This run uses the ASAP7 PDK with modified .lib files. The gates' delay, capacitance and power values were changed, so the results differ from those of the original ASAP7. The other PDK files (.lef, .gds, wire RC) are unchanged.

--- src/rtl/memtest_walk_seq.sv ---
// Walking-ones memory test sequencer.
// For each address from 0 to the latched end address, every one-hot pattern
// is written, read back one cycle later, and checked through an external
// comparator. The first mismatch ends the run and is captured.
//
//   state   | meaning
//   --------+----------------------------------------------------------
//   S_IDLE  | waiting for i_START after reset
//   S_WRITE | write current one-hot pattern to current address
//   S_READ  | issue read of current address
//   S_CHECK | read data valid; sample comparator result
//   S_DONE  | run finished; o_DONE/o_PASS held until next i_START
module memtest_walk_seq #(
    parameter int p_DATA_WIDTH = 8,
    parameter int p_ADDR_WIDTH = 8
) (
    input  logic                    i_CLK,
    input  logic                    i_RST_N,
    input  logic                    i_START,
    input  logic [p_ADDR_WIDTH-1:0] i_ADDR_END,
    output logic [p_ADDR_WIDTH-1:0] o_MEM_ADDR,
    output logic [p_DATA_WIDTH-1:0] o_MEM_WDATA,
    output logic                    o_MEM_WE,
    output logic                    o_MEM_RE,
    input  logic [p_DATA_WIDTH-1:0] i_MEM_RDATA,
    output logic [p_DATA_WIDTH-1:0] o_CMP_DIN0,
    input  logic                    i_CMP_EQUAL,
    output logic [p_DATA_WIDTH-1:0] o_CMP_DIN1,
    output logic                    o_BUSY,
    output logic                    o_DONE,
    output logic                    o_PASS,
    output logic [p_ADDR_WIDTH-1:0] o_FAIL_ADDR,
    output logic [p_DATA_WIDTH-1:0] o_FAIL_DATA
);

    localparam int c_BIT_W = (p_DATA_WIDTH > 1) ? $clog2(p_DATA_WIDTH) : 1;
    localparam logic [c_BIT_W-1:0]      c_BIT_LAST  = c_BIT_W'(p_DATA_WIDTH - 1);
    localparam logic [c_BIT_W-1:0]      c_BIT_ONE   = c_BIT_W'(1);
    localparam logic [p_ADDR_WIDTH-1:0] c_ADDR_ONE  = p_ADDR_WIDTH'(1);
    localparam logic [p_DATA_WIDTH-1:0] c_PAT_FIRST = p_DATA_WIDTH'(1);

    typedef enum logic [2:0] {
        S_IDLE  = 3'd0,
        S_WRITE = 3'd1,
        S_READ  = 3'd2,
        S_CHECK = 3'd3,
        S_DONE  = 3'd4
    } state_t;

    state_t                  r_state;
    state_t                  w_state_nxt;

    logic [p_ADDR_WIDTH-1:0] r_addr;
    logic [p_ADDR_WIDTH-1:0] r_addr_end;
    logic [c_BIT_W-1:0]      r_bit;
    logic [p_DATA_WIDTH-1:0] r_pattern;
    logic                    r_done;
    logic                    r_pass;
    logic [p_ADDR_WIDTH-1:0] r_fail_addr;
    logic [p_DATA_WIDTH-1:0] r_fail_data;

    logic                    w_mem_we;
    logic                    w_mem_re;
    logic                    w_busy;
    logic                    w_accept;
    logic                    w_fail;
    logic                    w_next_bit;
    logic                    w_next_addr;
    logic                    w_pass_set;

    // State register; reset aborts any run immediately.
    always_ff @(posedge i_CLK or negedge i_RST_N) begin
        if (!i_RST_N) begin
            r_state <= S_IDLE;
        end else begin
            r_state <= w_state_nxt;
        end
    end

    // Next-state decode and per-state strobes.
    always_comb begin
        w_state_nxt = r_state;
        w_mem_we    = 1'b0;
        w_mem_re    = 1'b0;
        w_busy      = 1'b0;
        w_accept    = 1'b0;
        w_fail      = 1'b0;
        w_next_bit  = 1'b0;
        w_next_addr = 1'b0;
        w_pass_set  = 1'b0;
        case (r_state)
            S_IDLE, S_DONE: begin
                if (i_START) begin
                    w_accept    = 1'b1;
                    w_state_nxt = S_WRITE;
                end
            end
            S_WRITE: begin
                w_mem_we    = 1'b1;
                w_busy      = 1'b1;
                w_state_nxt = S_READ;
            end
            S_READ: begin
                w_mem_re    = 1'b1;
                w_busy      = 1'b1;
                w_state_nxt = S_CHECK;
            end
            S_CHECK: begin
                w_busy = 1'b1;
                if (!i_CMP_EQUAL) begin
                    w_fail      = 1'b1;
                    w_state_nxt = S_DONE;
                end else if (r_bit != c_BIT_LAST) begin
                    w_next_bit  = 1'b1;
                    w_state_nxt = S_WRITE;
                end else if (r_addr != r_addr_end) begin
                    // Compare before increment so an all-ones end never wraps.
                    w_next_addr = 1'b1;
                    w_state_nxt = S_WRITE;
                end else begin
                    w_pass_set  = 1'b1;
                    w_state_nxt = S_DONE;
                end
            end
            default: begin
                w_state_nxt = S_IDLE;
            end
        endcase
    end

    // Address/pattern walk plus sticky result and first-failure capture.
    always_ff @(posedge i_CLK or negedge i_RST_N) begin
        if (!i_RST_N) begin
            r_addr      <= '0;
            r_addr_end  <= '0;
            r_bit       <= '0;
            r_pattern   <= '0;
            r_done      <= 1'b0;
            r_pass      <= 1'b0;
            r_fail_addr <= '0;
            r_fail_data <= '0;
        end else if (w_accept) begin
            r_addr_end  <= i_ADDR_END;
            r_addr      <= '0;
            r_bit       <= '0;
            r_pattern   <= c_PAT_FIRST;
            r_done      <= 1'b0;
            r_pass      <= 1'b0;
            r_fail_addr <= '0;
            r_fail_data <= '0;
        end else if (w_fail) begin
            r_fail_addr <= r_addr;
            r_fail_data <= i_MEM_RDATA;
            r_done      <= 1'b1;
            r_pass      <= 1'b0;
        end else if (w_next_bit) begin
            r_bit     <= r_bit + c_BIT_ONE;
            r_pattern <= r_pattern << 1;
        end else if (w_next_addr) begin
            r_addr    <= r_addr + c_ADDR_ONE;
            r_bit     <= '0;
            r_pattern <= c_PAT_FIRST;
        end else if (w_pass_set) begin
            r_done <= 1'b1;
            r_pass <= 1'b1;
        end
    end

    assign o_MEM_ADDR  = r_addr;
    assign o_MEM_WDATA = w_mem_we ? r_pattern : '0;
    assign o_MEM_WE    = w_mem_we;
    assign o_MEM_RE    = w_mem_re;
    assign o_CMP_DIN0  = i_MEM_RDATA;
    assign o_CMP_DIN1  = r_pattern;
    assign o_BUSY      = w_busy;
    assign o_DONE      = r_done;
    assign o_PASS      = r_pass;
    assign o_FAIL_ADDR = r_fail_addr;
    assign o_FAIL_DATA = r_fail_data;

endmodule

--- config.mk ---
export PLATFORM = asap7
export DESIGN_NAME = memtest_walk_seq
export DESIGN_NICKNAME = d
export VERILOG_FILES = /design/src/rtl/memtest_walk_seq.sv
export SDC_FILE = /design/constraint.sdc
export NUM_CORES = 1
export LEC_CHECK = 0
export BC_NLDM_LIB_FILES = /design/modified/asap7sc7p5t_AO_RVT_FF_nldm_211120.lib /design/modified/asap7sc7p5t_INVBUF_RVT_FF_nldm_220122.lib /design/modified/asap7sc7p5t_OA_RVT_FF_nldm_211120.lib /design/modified/asap7sc7p5t_SIMPLE_RVT_FF_nldm_211120.lib /design/modified/asap7sc7p5t_SEQ_RVT_FF_nldm_220123.lib
export BUFFER_PORTS_ARGS = -buffer_cell BUFx2_ASAP7_75t_R
export CAP_MARGIN = 10
export CORE_UTILIZATION = 40
export CORNER = BC
export DETAILED_ROUTE_END_ITERATION = 16
export PLACE_DENSITY = 0.62
export SLEW_MARGIN = 10
export SYNTH_ARGS = -nofsm -noshare
export SYNTH_HDL_FRONTEND = slang
export SYNTH_SLANG_ARGS = --single-unit
--- constraint.sdc ---
# times in ps, capacitances in fF
create_clock -name i_CLK -period 445 [get_ports i_CLK]
set_input_delay 44.5 -clock i_CLK [delete_from_list [all_inputs] [get_ports i_CLK]]
set_output_delay 44.5 -clock i_CLK [all_outputs]
set_load 2 [all_outputs]
--- asap7_excerpts/config.mk ---
# Some lines of asap7/config.mk
# A value set with ?= is a default, which the design's own settings replace.
export DONT_USE_CELLS          = *x1p*_ASAP7* *xp*_ASAP7*
export DONT_USE_CELLS          += SDF* ICG*
export MIN_ROUTING_LAYER       ?= M2
export MIN_CLK_ROUTING_LAYER   ?= M4
export MAX_ROUTING_LAYER       ?= M7
--- asap7_excerpts/tech.lef ---
# Some lines of asap7/lef/asap7_tech_1x_201209.lef
LAYER M1
  TYPE ROUTING ;
  DIRECTION VERTICAL ;
  PITCH 0.036 ;
  WIDTH 0.018 ;
END M1
LAYER M2
  TYPE ROUTING ;
  DIRECTION HORIZONTAL ;
  WIDTH 0.018 ;
  PITCH 0.045 0.036 ;
END M2
LAYER M3
  TYPE ROUTING ;
  DIRECTION VERTICAL ;
  PITCH 0.036 ;
  WIDTH 0.018 ;
END M3
LAYER M4
  TYPE ROUTING ;
  DIRECTION HORIZONTAL ;
  PITCH 0.048 ;
  WIDTH 0.024 ;
END M4
LAYER M5
  TYPE ROUTING ;
  DIRECTION VERTICAL ;
  PITCH 0.048 ;
  WIDTH 0.024 ;
END M5
LAYER M6
  TYPE ROUTING ;
  DIRECTION HORIZONTAL ;
  PITCH 0.064 ;
  WIDTH 0.032 ;
END M6
LAYER M7
  TYPE ROUTING ;
  DIRECTION VERTICAL ;
  PITCH 0.064 ;
  WIDTH 0.032 ;
  TYPE ROUTING ;
  DIRECTION VERTICAL ;
END M7
# Some lines of asap7/lef/asap7sc7p5t_28_R_1x_220121a.lef
SITE asap7sc7p5t
  CLASS CORE ;
  SIZE 0.054 BY 0.270 ;
END asap7sc7p5t
--- asap7_excerpts/setRC.tcl ---
# Some lines of asap7/setRC.tcl
# kohm/um and fF/um, for estimates until the routed wires are extracted.
set_layer_rc -layer M2 -resistance 4.62311E-02 -capacitance 1.84542E-01
set_layer_rc -layer M3 -resistance 3.63251E-02 -capacitance 1.53955E-01
set_layer_rc -layer M4 -resistance 2.03083E-02 -capacitance 1.89434E-01
set_layer_rc -layer M5 -resistance 1.93005E-02 -capacitance 1.71593E-01
set_layer_rc -layer M6 -resistance 1.18619E-02 -capacitance 1.76146E-01
set_layer_rc -layer M7 -resistance 1.25311E-02 -capacitance 1.47030E-01
set_wire_rc -signal -resistance 3.23151E-02 -capacitance 1.73323E-01
set_wire_rc -clock -resistance 5.13971E-02 -capacitance 1.44549E-01
--- asap7_excerpts/modified/cells.lib ---
/* modified .lib (not the original values) */
/* Excerpt of the modified library that the flow read. Cells: for some kinds of gate, the type with
   the most total area after synthesis of the first run. Some cells of the worst setup path after
   layout of the first run are included. Delay tables are given for some arcs of that path, cut to
   the rows and columns near its slews and loads. Where several tables fit an arc's edges, the
   slowest sets its delay; tables that set no delay on this path are left out. Further tables are
   examples, with their first few index points only. Units and nominal conditions, the same in each
   file, are given once. Other cells, attributes and tables are omitted. */
/* /design/modified/asap7sc7p5t_AO_RVT_FF_nldm_211120.lib (modified) */
library (asap7sc7p5t_AO_RVT_FF_nldm_211120) {
  delay_model : table_lookup;
  capacitive_load_unit (1,ff);
  leakage_power_unit : "1pW";
  time_unit : "1ps";
  voltage_unit : "1V";
  nom_voltage : 0.77;
  lu_table_template (delay_template_7x7_x1) {
    variable_1 : input_net_transition;
    variable_2 : total_output_net_capacitance;
  }
  cell (AO21x1_ASAP7_75t_R) {
    area : 0.08748;
    leakage_power () {
      value : 173.052;
    }
    pin (Y) {
      direction : output;
      function : "(A1 * A2) + (B)";
      timing () {
        related_pin : "A2";
        timing_sense : positive_unate;
        timing_type : combinational;
        cell_fall (delay_template_7x7_x1) {
          index_1 ("10, 20, 40");
          index_2 ("5.76, 11.52");
          values ( \
            "52.4042, 77.7109", \
            "57.4328, 82.7788", \
            "64.8637, 90.3422" \
          );
        }
      }
    }
    pin (A1) {
      direction : input;
      capacitance : 0.496006;
    }
    pin (A2) {
      direction : input;
      capacitance : 0.507338;
    }
    pin (B) {
      direction : input;
      capacitance : 0.50757;
    }
  }
}
/* /design/modified/asap7sc7p5t_INVBUF_RVT_FF_nldm_220122.lib (modified) */
library (asap7sc7p5t_INVBUF_RVT_FF_nldm_211120) {
  lu_table_template (delay_template_7x7_x1) {
    variable_1 : input_net_transition;
    variable_2 : total_output_net_capacitance;
  }
  power_lut_template (power_template_7x7_x1) {
    variable_1 : input_transition_time;
    variable_2 : total_output_net_capacitance;
  }
  cell (BUFx2_ASAP7_75t_R) {
    area : 0.0729;
    leakage_power () {
      value : 126.989;
    }
    pin (Y) {
      direction : output;
      function : "A";
      timing () {
        related_pin : "A";
        timing_sense : positive_unate;
        timing_type : combinational;
        cell_rise (delay_template_7x7_x1) {
          index_1 ("5, 10, 20");
          index_2 ("1.44, 2.88, 5.76");
          values ( \
            "18.4795, 21.81, 27.7155", \
            "20.7, 24.0219, 29.9311", \
            "24.6351, 27.9363, 33.8305" \
          );
        }
      }
      internal_power () {
        related_pin : "A";
        rise_power (power_template_7x7_x1) {
          index_1 ("5, 10, 20");
          index_2 ("1.44, 2.88, 5.76");
          values ( \
            "0.22756, 0.237945, 0.248967", \
            "0.220749, 0.229791, 0.240284", \
            "0.214965, 0.221283, 0.226904" \
          );
        }
      }
    }
    pin (A) {
      direction : input;
      capacitance : 0.438552;
    }
  }
  cell (INVx1_ASAP7_75t_R) {
    area : 0.04374;
    leakage_power () {
      value : 81.8667;
    }
    pin (Y) {
      direction : output;
      function : "!A";
      timing () {
        related_pin : "A";
        timing_sense : negative_unate;
        timing_type : combinational;
        cell_rise (delay_template_7x7_x1) {
          index_1 ("5, 10");
          index_2 ("0.72, 1.44, 2.88");
          values ( \
            "8.39134, 11.582, 17.8299", \
            "10.7793, 14.299, 20.5188" \
          );
        }
      }
    }
    pin (A) {
      direction : input;
      capacitance : 0.704227;
    }
  }
}
/* /design/modified/asap7sc7p5t_OA_RVT_FF_nldm_211120.lib (modified) */
library (asap7sc7p5t_OA_RVT_FF_nldm_211120) {
  lu_table_template (delay_template_7x7_x1) {
    variable_1 : input_net_transition;
    variable_2 : total_output_net_capacitance;
  }
  power_lut_template (power_template_7x7_x1) {
    variable_1 : input_transition_time;
    variable_2 : total_output_net_capacitance;
  }
  cell (OA211x2_ASAP7_75t_R) {
    area : 0.11664;
    leakage_power () {
      value : 181.285;
    }
    pin (Y) {
      direction : output;
      function : "(A1 * B * C) + (A2 * B * C)";
      internal_power () {
        related_pin : "C";
        when : "(!A1 * A2 * B)";
        rise_power (power_template_7x7_x1) {
          index_1 ("5, 10, 20");
          index_2 ("1.44, 2.88, 5.76");
          values ( \
            "0.367644, 0.377255, 0.392048", \
            "0.364235, 0.37352, 0.388441", \
            "0.360003, 0.367848, 0.372423" \
          );
        }
      }
    }
    pin (A1) {
      direction : input;
      capacitance : 0.443756;
    }
    pin (A2) {
      direction : input;
      capacitance : 0.467744;
    }
    pin (B) {
      direction : input;
      capacitance : 0.358354;
    }
    pin (C) {
      direction : input;
      capacitance : 0.366754;
    }
  }
  cell (OAI22x1_ASAP7_75t_R) {
    area : 0.1458;
    pin (Y) {
      direction : output;
      function : "(!A1 * !A2) + (!B1 * !B2)";
      timing () {
        related_pin : "A2";
        timing_sense : negative_unate;
        timing_type : combinational;
        when : "(!A1 * B1 * !B2)";
        cell_rise (delay_template_7x7_x1) {
          index_1 ("80, 160");
          index_2 ("0.72, 1.44");
          values ( \
            "24.2405, 29.6433", \
            "33.2327, 39.9331" \
          );
        }
      }
    }
    pin (A1) {
      direction : input;
      capacitance : 0.982065;
    }
    pin (A2) {
      direction : input;
      capacitance : 1.09486;
    }
    pin (B1) {
      direction : input;
      capacitance : 0.9056;
    }
    pin (B2) {
      direction : input;
      capacitance : 1.02439;
    }
  }
}
/* /design/modified/asap7sc7p5t_SIMPLE_RVT_FF_nldm_211120.lib (modified) */
library (asap7sc7p5t_SIMPLE_RVT_FF_nldm_250407) {
  lu_table_template (delay_template_7x7) {
    variable_1 : input_net_transition;
    variable_2 : total_output_net_capacitance;
  }
  cell (AND3x1_ASAP7_75t_R) {
    area : 0.08748;
    cell_leakage_power : 150.244;
    leakage_power () {
      value : 150.244;
    }
    pin (Y) {
      direction : output;
      function : "(A * B * C)";
      timing () {
        related_pin : "A";
        timing_sense : positive_unate;
        timing_type : combinational;
        cell_rise (delay_template_7x7) {
          index_1 ("5, 10");
          index_2 ("0.72, 1.44");
          values ( \
            "23.0895, 26.8422", \
            "24.9303, 28.662" \
          );
        }
      }
    }
    pin (A) {
      direction : input;
      capacitance : 0.75132;
    }
    pin (B) {
      direction : input;
      capacitance : 0.704314;
    }
    pin (C) {
      direction : input;
      capacitance : 0.74223;
    }
  }
  cell (NAND2x1_ASAP7_75t_R) {
    area : 0.08748;
    cell_leakage_power : 156.269;
    leakage_power () {
      value : 156.269;
    }
    pin (Y) {
      direction : output;
      function : "(!A) + (!B)";
      timing () {
        related_pin : "A";
        timing_sense : negative_unate;
        timing_type : combinational;
        cell_rise (delay_template_7x7) {
          index_1 ("5, 10");
          index_2 ("0.72, 1.44, 2.88");
          values ( \
            "12.0202, 15.1237, 21.1564", \
            "14.5607, 17.6827, 23.7565" \
          );
        }
      }
    }
    pin (A) {
      direction : input;
      capacitance : 0.938713;
    }
    pin (B) {
      direction : input;
      capacitance : 0.940078;
    }
  }
  cell (NOR2x1_ASAP7_75t_R) {
    area : 0.08748;
    cell_leakage_power : 127.527;
    leakage_power () {
      value : 127.527;
    }
    pin (Y) {
      direction : output;
      function : "(!A * !B)";
      timing () {
        related_pin : "A";
        timing_sense : negative_unate;
        timing_type : combinational;
        cell_rise (delay_template_7x7) {
          index_1 ("5, 10, 20");
          index_2 ("0.72, 1.44");
          values ( \
            "12.6306, 16.1471", \
            "14.8993, 18.5281", \
            "17.8221, 22.1486" \
          );
        }
      }
    }
    pin (A) {
      direction : input;
      capacitance : 1.1766;
    }
    pin (B) {
      direction : input;
      capacitance : 1.19253;
    }
  }
  cell (OR3x1_ASAP7_75t_R) {
    area : 0.08748;
    cell_leakage_power : 196.578;
    leakage_power () {
      value : 196.578;
    }
    pin (Y) {
      direction : output;
      function : "(A) + (B) + (C)";
      timing () {
        related_pin : "A";
        timing_sense : positive_unate;
        timing_type : combinational;
        cell_fall (delay_template_7x7) {
          index_1 ("40, 80");
          index_2 ("0.72, 1.44");
          values ( \
            "53.5971, 58.9284", \
            "66.9749, 72.4142" \
          );
        }
      }
    }
    pin (A) {
      direction : input;
      capacitance : 0.549104;
    }
    pin (B) {
      direction : input;
      capacitance : 0.515077;
    }
    pin (C) {
      direction : input;
      capacitance : 0.542865;
    }
  }
  cell (OR4x2_ASAP7_75t_R) {
    area : 0.11664;
    pin (Y) {
      direction : output;
      function : "(A) + (B) + (C) + (D)";
      timing () {
        related_pin : "C";
        timing_sense : positive_unate;
        timing_type : combinational;
        cell_fall (delay_template_7x7) {
          index_1 ("20, 40");
          index_2 ("2.88, 5.76, 11.52");
          values ( \
            "74.8343, 85.4292, 102.787", \
            "81.6692, 92.2813, 109.632" \
          );
        }
      }
    }
    pin (A) {
      direction : input;
      capacitance : 0.551841;
    }
    pin (B) {
      direction : input;
      capacitance : 0.515735;
    }
    pin (C) {
      direction : input;
      capacitance : 0.513814;
    }
    pin (D) {
      direction : input;
      capacitance : 0.528961;
    }
  }
  cell (TIEHIx1_ASAP7_75t_R) {
    area : 0.04374;
    cell_leakage_power : 1.61726;
    leakage_power () {
      value : 1.61726;
    }
    pin (H) {
      direction : output;
      function : "1";
    }
  }
  cell (XOR2x1_ASAP7_75t_R) {
    area : 0.17496;
    pin (Y) {
      direction : output;
      function : "(A * !B) + (!A * B)";
      timing () {
        related_pin : "A";
        timing_sense : positive_unate;
        timing_type : combinational;
        when : "!B";
        cell_fall (delay_template_7x7) {
          index_1 ("40, 80, 160");
          index_2 ("0.72, 1.44");
          values ( \
            "44.7504, 47.6443", \
            "54.9927, 58.1032", \
            "70.7754, 74.0337" \
          );
        }
      }
    }
    pin (A) {
      direction : input;
      capacitance : 1.4964;
    }
    pin (B) {
      direction : input;
      capacitance : 1.49329;
    }
  }
  cell (XOR2x2_ASAP7_75t_R) {
    area : 0.16038;
    cell_leakage_power : 258.661;
    leakage_power () {
      value : 258.661;
    }
    pin (Y) {
      direction : output;
      function : "(A * !B) + (!A * B)";
    }
    pin (A) {
      direction : input;
      capacitance : 0.876327;
    }
    pin (B) {
      direction : input;
      capacitance : 0.951931;
    }
  }
}
/* /design/modified/asap7sc7p5t_SEQ_RVT_FF_nldm_220123.lib (modified) */
library (asap7sc7p5t_SEQ_RVT_FF_nldm_220123) {
  lu_table_template (delay_template_7x7) {
    variable_1 : input_net_transition;
    variable_2 : total_output_net_capacitance;
  }
  power_lut_template (passive_power_template_7x1) {
    variable_1 : input_transition_time;
  }
  cell (DFFASRHQNx1_ASAP7_75t_R) {
    area : 0.37908;
    leakage_power () {
      value : 463.331;
    }
    pin (QN) {
      direction : output;
      function : "IQN";
      timing () {
        related_pin : "CLK";
        timing_sense : non_unate;
        timing_type : rising_edge;
        cell_fall (delay_template_7x7) {
          index_1 ("20, 40");
          index_2 ("2.88, 5.76");
          values ( \
            "61.3189, 72.876", \
            "66.284, 77.8505" \
          );
        }
      }
    }
    pin (CLK) {
      direction : input;
      capacitance : 0.452837;
      internal_power () {
        when : "(!D * !RESETN * !SETN * !QN)";
        rise_power (passive_power_template_7x1) {
          index_1 ("5, 10");
          values ( \
            "0.50844, 0.501083" \
          );
        }
      }
    }
    pin (D) {
      direction : input;
      capacitance : 0.561086;
    }
    pin (RESETN) {
      direction : input;
      capacitance : 0.722618;
    }
    pin (SETN) {
      direction : input;
      capacitance : 1.04801;
    }
    ff (IQN,IQNN) {
      clear : "!SETN";
      clocked_on : "CLK";
      next_state : "!D";
      preset : "!RESETN";
    }
  }
}
Results with the modified .lib:
-- Use of the excerpt's cells after synthesis of the first run
- cells by type (cell type ; number ; area (sq um)):
    DFFASRHQNx1 ; 48 ; 18.196
    BUFx2 ; 40 ; 2.916
    OA211x2 ; 22 ; 2.566
    NAND2x1 ; 23 ; 2.012
    INVx1 ; 44 ; 1.925
    NOR2x1 ; 18 ; 1.575
    XOR2x2 ; 8 ; 1.283
    AO21x1 ; 12 ; 1.050
    OAI22x1 ; 7 ; 1.021
    OR3x1 ; 7 ; 0.612
    AND3x1 ; 6 ; 0.525
    OR4x2 ; 2 ; 0.233
    XOR2x1 ; 1 ; 0.175
    TIEHIx1 ; 1 ; 0.044
    types not in the excerpt (15) ; 39 ; 4.651
    total ; 278 ; 38.783

-- Worst setup path after layout of the first run, arc by arc
Loads are pin plus wire capacitance. Wire resistance can move a delay away from a plain table lookup.
- path kind: register to register
- clock arrival at the launching flip-flop: 55.8 ps
- arc by arc (cell type ; pins ; edge in and out ; wire delay to the input (ps) ; slew at the input (ps) ; fanout ; load (fF) ; cell delay (ps) ; output arrival (ps)):
    DFFASRHQNx1 ; CLK to QN ; rise to fall ; 0.0 ; 38.9 ; 5 ; 5.14 ; 74.9 ; 130.7
    XOR2x1 ; A to Y ; fall to fall ; 0.3 ; 47.2 ; 1 ; 0.64 ; 46.3 ; 177.2
    OR4x2 ; C to Y ; fall to fall ; 0.1 ; 26.3 ; 5 ; 5.14 ; 85.0 ; 262.3
    OR3x1 ; A to Y ; fall to fall ; 0.5 ; 45.7 ; 2 ; 1.10 ; 58.3 ; 321.1
    AO21x1 ; A2 to Y ; fall to fall ; 0.1 ; 23.0 ; 8 ; 9.92 ; 75.5 ; 396.7
    OAI22x1 ; A2 to Y ; fall to rise ; 2.7 ; 104.4 ; 1 ; 0.83 ; 27.8 ; 427.2
- arrival time: 427.3 ps
- required time: 484.4 ps
- slack: 57.1 ps

Results with the modified .lib:
==> flow_summary.yaml, run 1 <==
routing:
  drt_pass1_iterations: 2
  m4WireLength_um: 51
  vias: 2564
  ant_nets: 0
  drt_iter0_drc: 45
  viasPerCell: 5.921
  wl_m3_um: 320
  drt_wl_total_um: 692
  wl_per_cell_um: 1.598
  m2Wirelength_um: 273
  drc_errors: 0
yosys:
  syn_area_per_cell_um2: 0.1395
  synth_cells: 278
  syn-cell-area_um2: 38.78
  ys_async_sr_fraction_pct: 100.0
  synth_cell_type_count: 29
  ys_seq_elements: 48
  ys.flop_type: "DFFASRHQNx1"
  yosysSeqAreaShare_pct: 46.92
  synth_warnings: 1
worst_setup_path:
  start_kind: "register"
  arrival_ps: 427
  path_class: "reg -> reg"
  cp.required_ps: 484
  end_kind: "register"
  crit_fanout: 8
floorplan:
  die_y_um: 11.85
  rows: 36
  die_w_um: 11.85
  core_um2: 95.00
  die_area_um2: 140.3
  ios: 73
  start_util_pct: 40.82
power:
  leakagePower_nw: 41.51
  power_density_nw_per_um2: 18090
  vdd_drop_max_v: 0.003722
clock_network:
  clock_latency_ps: 56
  clockRootBuffer: "BUFx2"
  cts_resized: 0
  cts_tree: "built"
  clk_pin_slew_ps: 42
  postCtsSetupBuffers: 0
  clk_path_buf_depth: 2
  numCtsBuffers: 5
  ctsHtreeMaxLevel: 2
  cts_hold_buf: 0
  clkSinkCount: 48
global_route:
  grt_pass1_vias: 2416
  grt_usage_pct: 6.151
  grt_max_degree: 49
  grt_pass1_wl_um: 1120
  grt-ovfl-total: 0
final_layout:
  antennaDiodeCount: 0
  nFillCells: 538
  final_nets: 381
  fin_cells: 433
  drive_gt1_share_pct: 36.57
  final_cell_mix: "77 x BUFx2, 48 x DFFASRHQNx1, 48 x TIEHIx1"
  area_growth_pct: 16.69
  final_common_cell: "BUFx2"
run_status:
  outcome: "completed"
timing:
  max_freq_mhz: 2578
  hold_viol: 0
  setup_viol: 0
  finalCriticalPeriod_ps: 387.9
  setup_tns_ps: 0
  relSlewSlack_pct: 38.39
  rsz0062_at_grt: "false"
  tightest_slew_ps: 197.1
  fin_crit_sh_pct: 87.16
  skew_ps: 5.293
  drv_slew: 0
placed_design:
  place_congestion: 0.5215
  dpl.hpwl_um: 511.1
  dpl.cell_count: 426
  port_buffers: 72
flow_run:
  cap_violations: 0
hold_path:
  hp-class: "in -> reg"
## cell families (layout without fill, tap and decap cells)
kind of cell / after synthesis / after routing / synth area share, %
xor+xnor: 11 / 11 / 4.586
flops: 48 / 48 / 46.92
simple gates: 73 / 73 / 17.14
buf+inv: 89 / 125 / 14.36
compound gates: 56 / 56 / 16.88
other cells: 1 / 48 / 0.1128
## layer usage
layer	share of wire [%]	GRT usage [%]
M7	0	0
M6	0	0
M5	6.6	2.861
M4	7.4	2.065
M3	46	11.74
M2	39	13.73
## final timing paths
path                                start              to  slack, ps  cells after the start
max                         o_MEM_ADDR[0]   o_CMP_DIN1[6]         57                      5
min                        i_MEM_RDATA[6]  o_FAIL_DATA[6]          8                      2
max reg2reg                 o_MEM_ADDR[0]   o_CMP_DIN1[6]         57                      5
min reg2reg                 o_CMP_DIN1[0]   o_CMP_DIN1[1]         51                      1
max in group asynchronous         i_RST_N   o_CMP_DIN1[7]        383                      1
min in group asynchronous         i_RST_N   r_addr_end[1]         24                      1
## registers in the layout, indices dropped and copies added (netlist names)
signal / flops
o_MEM_ADDR: 8
o_DONE: 1
o_FAIL_ADDR: 8
r_addr_end: 8
o_CMP_DIN1: 8
o_FAIL_DATA: 8
o_PASS: 1
r_state: 3
r_bit: 3
## stage by stage
stage                     hold slack, ps  worst slack [ps]  utilization, %  area (um2)  total power, mW
after detailed placement           51.83             64.59           47.08       44.73           0.7608
after CTS                          6.290             57.70           47.64       45.26           0.8245
final                              8.227             57.14           47.64       45.26           0.8189
after floorplan                    24.22             109.3               -       40.84           0.7302
after global placement             52.01             68.31           47.08       44.73           0.7582
after global routing               2.366             38.99           47.64       45.26           0.8489
## Yosys cell counts (all sizes together), types with 2 or more instances
master,number,area share [%]
OR2,4,0.98
DFFASRHQN,48,47
OA211,22,6.6
AOI21,2,0.60
AND3,6,1.4
OAI22,7,2.6
XOR2,9,3.8
NAND2,23,5.2
AND2,5,1.1
OA21,4,1.1
AO21,12,2.7
OR4,5,1.4
NOR2,19,4.4
BUF,45,9.4
XNOR2,2,0.83
INV,44,5.0
OR3,7,1.6
AND4,3,0.79
OAI21,6,1.8
## layout make-up
class | instances | area [um2] | share of cell area [%]
Clock inverter | 1 | 0.05832 | 0.1289
Clock buffer | 6 | 0.4666 | 1.031
Tap cell | 72 | 2.100 | 4.639
Tie cell | 48 | 2.100 | 4.639
Multi-Input combinational cell | 140 | 14.99 | 33.12
Inverter | 44 | 1.925 | 4.253
Timing Repair Buffer | 74 | 5.424 | 11.98
Sequential cell | 48 | 18.20 | 40.21
## worst max-delay path, cell delays in order, from the launching register on
cell and delay (ps):
DFFASRHQNx1 75, XOR2x1 46, OR4x2 85, OR3x1 58
AO21x1 75, OAI22x1 28
## power breakdown
| part | internal [mW] | leakage [nW] | switching (mW) |
|---|---|---|---|
| combinational | 0.226 | 28.4 | 0.145 |
| sequential | 0.323 | 12.6 | 0.0578 |
| clock | 0.0221 | 0.510 | 0.0446 |
| total | 0.571 | 41.5 | 0.248 |
Power figures use the tool's default switching activity.
==> run 2, diff against run 1 <==
--- a/config.mk
+++ b/config.mk
@@ -11,6 +11,7 @@
 export CORE_UTILIZATION = 40
 export CORNER = BC
 export DETAILED_ROUTE_END_ITERATION = 16
+export HOLD_SLACK_MARGIN = 15.0
 export PLACE_DENSITY = 0.62
 export SLEW_MARGIN = 10
 export SYNTH_ARGS = -nofsm -noshare
==> constraint.sdc (replaced) <==
# times in ps, capacitances in fF
create_clock -name i_CLK -period 445 [get_ports i_CLK]
set_input_delay 44.5 -clock i_CLK [delete_from_list [all_inputs] [get_ports i_CLK]]
set_output_delay 44.5 -clock i_CLK [all_outputs]
set_load 10 [all_outputs]
Results with the modified .lib:
==> flow_summary.yaml, run 2 (synthesized netlist as in run 1, its figures left out) <==
floorplan:
  die_y_um: 11.85
  die_area_um2: 140.3
  ios: 73
  rows: 36
  die_w_um: 11.85
  core_um2: 95.00
  start_util_pct: 40.82
power:
  vdd_drop_max_v: 0.004452
  seqPwrFrac_pct: 40.0
  comb_power_share_pct: 53.0
  power_density_nw_per_um2: 20510
  p_switching_mw: 0.3766
  swShare_pct: 39.56
  power.share.clock_pct: 7.0
  intPower_mw: 0.5754
  leakagePower_nw: 42.53
clock_network:
  clock_latency_ps: 57
  cts_tree: "built"
  postCtsSetupBuffers: 0
  clockRootBuffer: "BUFx2"
  cts_hold_buf: 16
  cts_resized: 0
  numCtsBuffers: 5
  clk_path_buf_depth: 2
  clkSinkCount: 48
  ctsHtreeMaxLevel: 2
  clk_pin_slew_ps: 38
final_layout:
  antennaDiodeCount: 0
  nFillCells: 523
  finish.utilization_pct: 48.86
  final_nets: 397
  multi_input_area_um2: 14.99
  final_common_cell: "BUFx2"
  fin_cells: 449
  area_growth_pct: 19.70
  regArea_um2: 18.20
  final_cell_mix: "93 x BUFx2, 48 x DFFASRHQNx1, 48 x TIEHIx1"
  drive_gt1_share_pct: 39.26
placed_design:
  place_congestion: 0.5215
  dpl.cell_count: 426
  dpl.hpwl_um: 511.1
  dpl_worst_slack_ps: 64.59
  port_buffers: 72
timing:
  fin_crit_sh_pct: 89.92
  hold_ws_ps: 21.31
  skew_ps: 5.500
  relSlewSlack_pct: 38.50
  max_freq_mhz: 2499
  drv_slew: 0
  finalCriticalPeriod_ps: 400.1
  hold_viol: 0
  tightest_slew_ps: 196.8
  rsz0062_at_grt: "false"
  setup_viol: 0
  setup_tns_ps: 0
  fin_ws_ps: 44.85
worst_setup_path:
  cp.required_ps: 401
  start_kind: "register"
  slowest_stage: "OR3x1"
  path_class: "reg -> out"
  crit_chain: "INVx1 -> OR3x1 -> NOR2x1 -> BUFx2"
  end_kind: "output port"
  critPathMaxStageDelay_ps: 109
  crit_fanout: 9
  arrival_ps: 356
global_route:
  grt_usage_pct: 6.264
  grt_pass1_vias: 2483
  grt-ovfl-total: 0
  grt_pass1_wl_um: 1146
  grt_max_degree: 49
routing:
  m4WireLength_um: 51
  drt_wl_total_um: 696
  m2Wirelength_um: 272
  viasPerCell: 5.764
  wl_per_cell_um: 1.550
  drc_errors: 0
  drt_iter0_drc: 34
  wl_m3_um: 325
  drt_pass1_iterations: 3
  ant_nets: 0
  vias: 2588
flow_run:
  cap_violations: 0
run_status:
  outcome: "completed"
hold_path:
  hp-class: "in -> reg"
run 2: cell type report:
| type | instances | area share [%] |
|---|---|---|
| Sequential cell | 48 | 39.20 |
| Multi-Input combinational cell | 140 | 32.29 |
| Timing Repair Buffer | 90 | 14.20 |
| Tap cell | 72 | 4.523 |
| Tie cell | 48 | 4.523 |
| Inverter | 44 | 4.146 |
| Clock buffer | 6 | 1.005 |
| Clock inverter | 1 | 0.1256 |
run 2: power groups by stage:
stage	combinational [mW]	clock [mW]	sequential [mW]
finish	0.504	0.0669	0.381
global placement	0.501	0	0.387
CTS	0.507	0.0690	0.381
detailed placement	0.503	0	0.388
floorplan	0.489	0	0.370
global route	0.523	0.0729	0.386
run 2: metal layers:
layer | up-vias | share of wire [%] | track usage, %
M1 | 1012 | - | -
M2 | 1403 | 39 | 13.84
M3 | 123 | 47 | 12.16
M4 | 50 | 7.3 | 2.006
M5 | 0 | 6.8 | 2.892
M6 | 0 | 0 | 0
M7 | - | 0 | 0
run 2: path summary, 6_finish.rpt:
path,from,endpoint,slack [ps],cells past startpoint
setup / recovery,r_state[1],o_MEM_WDATA[6],45,4
setup reg to reg,o_MEM_ADDR[0],o_CMP_DIN1[6],56,5
hold / removal,i_CMP_EQUAL,r_state[0],21,2
hold reg to reg,o_CMP_DIN1[0],o_CMP_DIN1[1],51,1
min in group asynchronous,i_RST_N,o_MEM_ADDR[3],24,1
max in group asynchronous,i_RST_N,r_state[1],384,1
run 2: worst max-delay path, delay by kind of cell (launching register included):
kind	cells	cell delay (ps)
AND/OR/NAND/NOR	2	138
flip-flops	1	77
buffers and inverters	2	82
run 2: per-stage QoR:
stage / power, mW / area, um2
finish: 0.9520 / 46.42
global route: 0.9819 / 46.42
CTS: 0.9574 / 46.42
detailed placement: 0.8908 / 44.73
global placement: 0.8882 / 44.73
floorplan: 0.8592 / 40.84
==> run 3, diff against run 2 <==
--- a/config.mk
+++ b/config.mk
@@ -7,7 +7,7 @@
 export LEC_CHECK = 0
 export BC_NLDM_LIB_FILES = /design/modified/asap7sc7p5t_AO_RVT_FF_nldm_211120.lib /design/modified/asap7sc7p5t_INVBUF_RVT_FF_nldm_220122.lib /design/modified/asap7sc7p5t_OA_RVT_FF_nldm_211120.lib /design/modified/asap7sc7p5t_SIMPLE_RVT_FF_nldm_211120.lib /design/modified/asap7sc7p5t_SEQ_RVT_FF_nldm_220123.lib
 export BUFFER_PORTS_ARGS = -buffer_cell BUFx2_ASAP7_75t_R
-export CAP_MARGIN = 10
+export CAP_MARGIN = 20
 export CORE_UTILIZATION = 40
 export CORNER = BC
 export DETAILED_ROUTE_END_ITERATION = 16
==> constraint.sdc (replaced) <==
# times in ps, capacitances in fF
create_clock -name i_CLK -period 445 [get_ports i_CLK]
set_input_delay 22.25 -clock i_CLK [delete_from_list [all_inputs] [get_ports i_CLK]]
set_output_delay 22.25 -clock i_CLK [all_outputs]
set_load 10 [all_outputs]
Results with the modified .lib:
==> flow_summary.yaml, run 3 (synthesized netlist as in run 1, its figures left out) <==
run_status:
  outcome: "completed"
floorplan:
  core_um2: 95.00
  rows: 36
  ios: 73
  start_util_pct: 40.82
  die_area_um2: 140.3
  die_w_um: 11.85
  die_y_um: 11.85
final_layout:
  final_area_um2: 47.81
  final_nets: 416
  area_growth_pct: 23.27
  final_cell_mix: "112 x BUFx2, 48 x DFFASRHQNx1, 48 x TIEHIx1"
  fin_cells: 468
  final_common_cell: "BUFx2"
  antennaDiodeCount: 0
  drive_gt1_share_pct: 42.17
worst_setup_path:
  crit_fanout: 8
  crit_chain: "XOR2x1 -> OR4x2 -> OR3x1 -> AO21x1 -> OAI22x1"
  r2r_cells: 5
  rrSetupSlack_ps: 56
  r2r-start: "o_MEM_ADDR[0]"
  cp_num_cells: 5
  path_class: "reg -> reg"
  critPathMaxStageDelay_ps: 85
  arrival_ps: 428
  start_kind: "register"
  cp_num_buf_inv: 0
  r2r-end: "o_CMP_DIN1[6]"
  critPathLaunch: "o_MEM_ADDR[0]"
  slowest_stage: "OR4x2"
  cp_top_family: "simple AND/OR/NAND/NOR gates"
  end_kind: "register"
  cp.required_ps: 485
routing:
  drt_pass1_iterations: 3
  drt_wl_total_um: 709
  wl_per_cell_um: 1.515
  vias: 2700
  drt_iter0_drc: 48
  viasPerCell: 5.769
  drc_errors: 0
  ant_nets: 0
timing:
  hold_ws_ps: 18.01
  skew_ps: 4.917
  finalCriticalPeriod_ps: 388.8
  setup_viol: 0
  hold_viol: 0
  max_freq_mhz: 2572
  rsz0062_at_grt: "false"
  fin_crit_sh_pct: 87.38
  drv_slew: 0
  relSlewSlack_pct: 37.82
  tightest_slew_ps: 199.0
  setup_tns_ps: 0
clock_network:
  clk_pin_slew_ps: 39
  numCtsBuffers: 5
  clock_latency_ps: 56
  clkSinkCount: 48
  clockRootBuffer: "BUFx2"
  ctsHtreeMaxLevel: 2
  cts_tree: "built"
  cts_resized: 0
  clk_path_buf_depth: 2
power:
  p_total_mw: 0.9559
  leakagePower_nw: 43.73
  vdd_drop_max_v: 0.004416
  power_density_nw_per_um2: 19990
placed_design:
  dpl.cell_count: 426
  place_area_um2: 44.73
  place_congestion: 0.5215
  dpl.hpwl_um: 511.1
  port_buffers: 72
hold_path:
  hp-class: "in -> async"
global_route:
  grt_usage_pct: 6.331
  grt_pass1_wl_um: 1160
  grt-ovfl-total: 0
  grt_pass1_vias: 2565
  grt_max_degree: 49
flow_run:
  cap_violations: 0
## run 3: changes by cell type in the layout (fill, tap and decap cells not counted), sizes merged
cell	change
BUF	+19
## run 3: worst reg2reg max path: stages (launching register included)
cell and delay, ps:
DFFASRHQNx1 75, XOR2x1 47, OR4x2 85, OR3x1 59, AO21x1 76, OAI22x1 31
## run 3: how the worst max path moves through the flow
stage | endpoint | slack (ps)
after floorplan | o_MEM_ADDR[4] | 108
after global placement | o_CMP_DIN1[4] | 68
after global routing | o_MEM_WDATA[6] | 45
after detailed placement | o_CMP_DIN1[6] | 65
after CTS | o_CMP_DIN1[4] | 58
final | o_CMP_DIN1[6] | 56
## run 3: what timing repair did
action | CTS | global route
hold buffers | 35 | 0
endpoints found under the hold margin | 65 | 0
setup buffers | 0 | 0
endpoints found under the setup margin | 0 | 0
## run 3: area by class of cell
type,instances,area [um2]
Fill cell,527,47.20
Sequential cell,48,18.20
Multi-Input combinational cell,140,14.99
Timing Repair Buffer,109,7.975
Tap cell,72,2.100
Tie cell,48,2.100
Inverter,44,1.925
Clock buffer,6,0.4666
Clock inverter,1,0.05832
## run 3: routing by layer
layer	wire length [um]	track usage, %	up-vias	part of all wire [%]
M3	335	12.58	124	47
M6	0	0	0	0
M4	55	2.006	49	7.8
M2	272	13.73	1477	38
M1	-	-	1050	-
M5	46	2.831	0	6.5
M7	0	0	-	0
## run 3: power breakdown
part | leakage (nW) | switching, mW | internal, mW
clock | 0.510 | 0.0446 | 0.0221
sequential | 12.6 | 0.0580 | 0.323
combinational | 30.6 | 0.275 | 0.233
## run 3: through the flow
stage / utilization (%) / worst slack, ps
2_1_floorplan: - / 108.0
3_3_place_gp: 47.08 / 68.31
3_5_place_dp: 47.08 / 64.59
4_1_cts: 50.32 / 57.70
5_1_grt: 50.32 / 45.44
6_report: 50.32 / 56.15
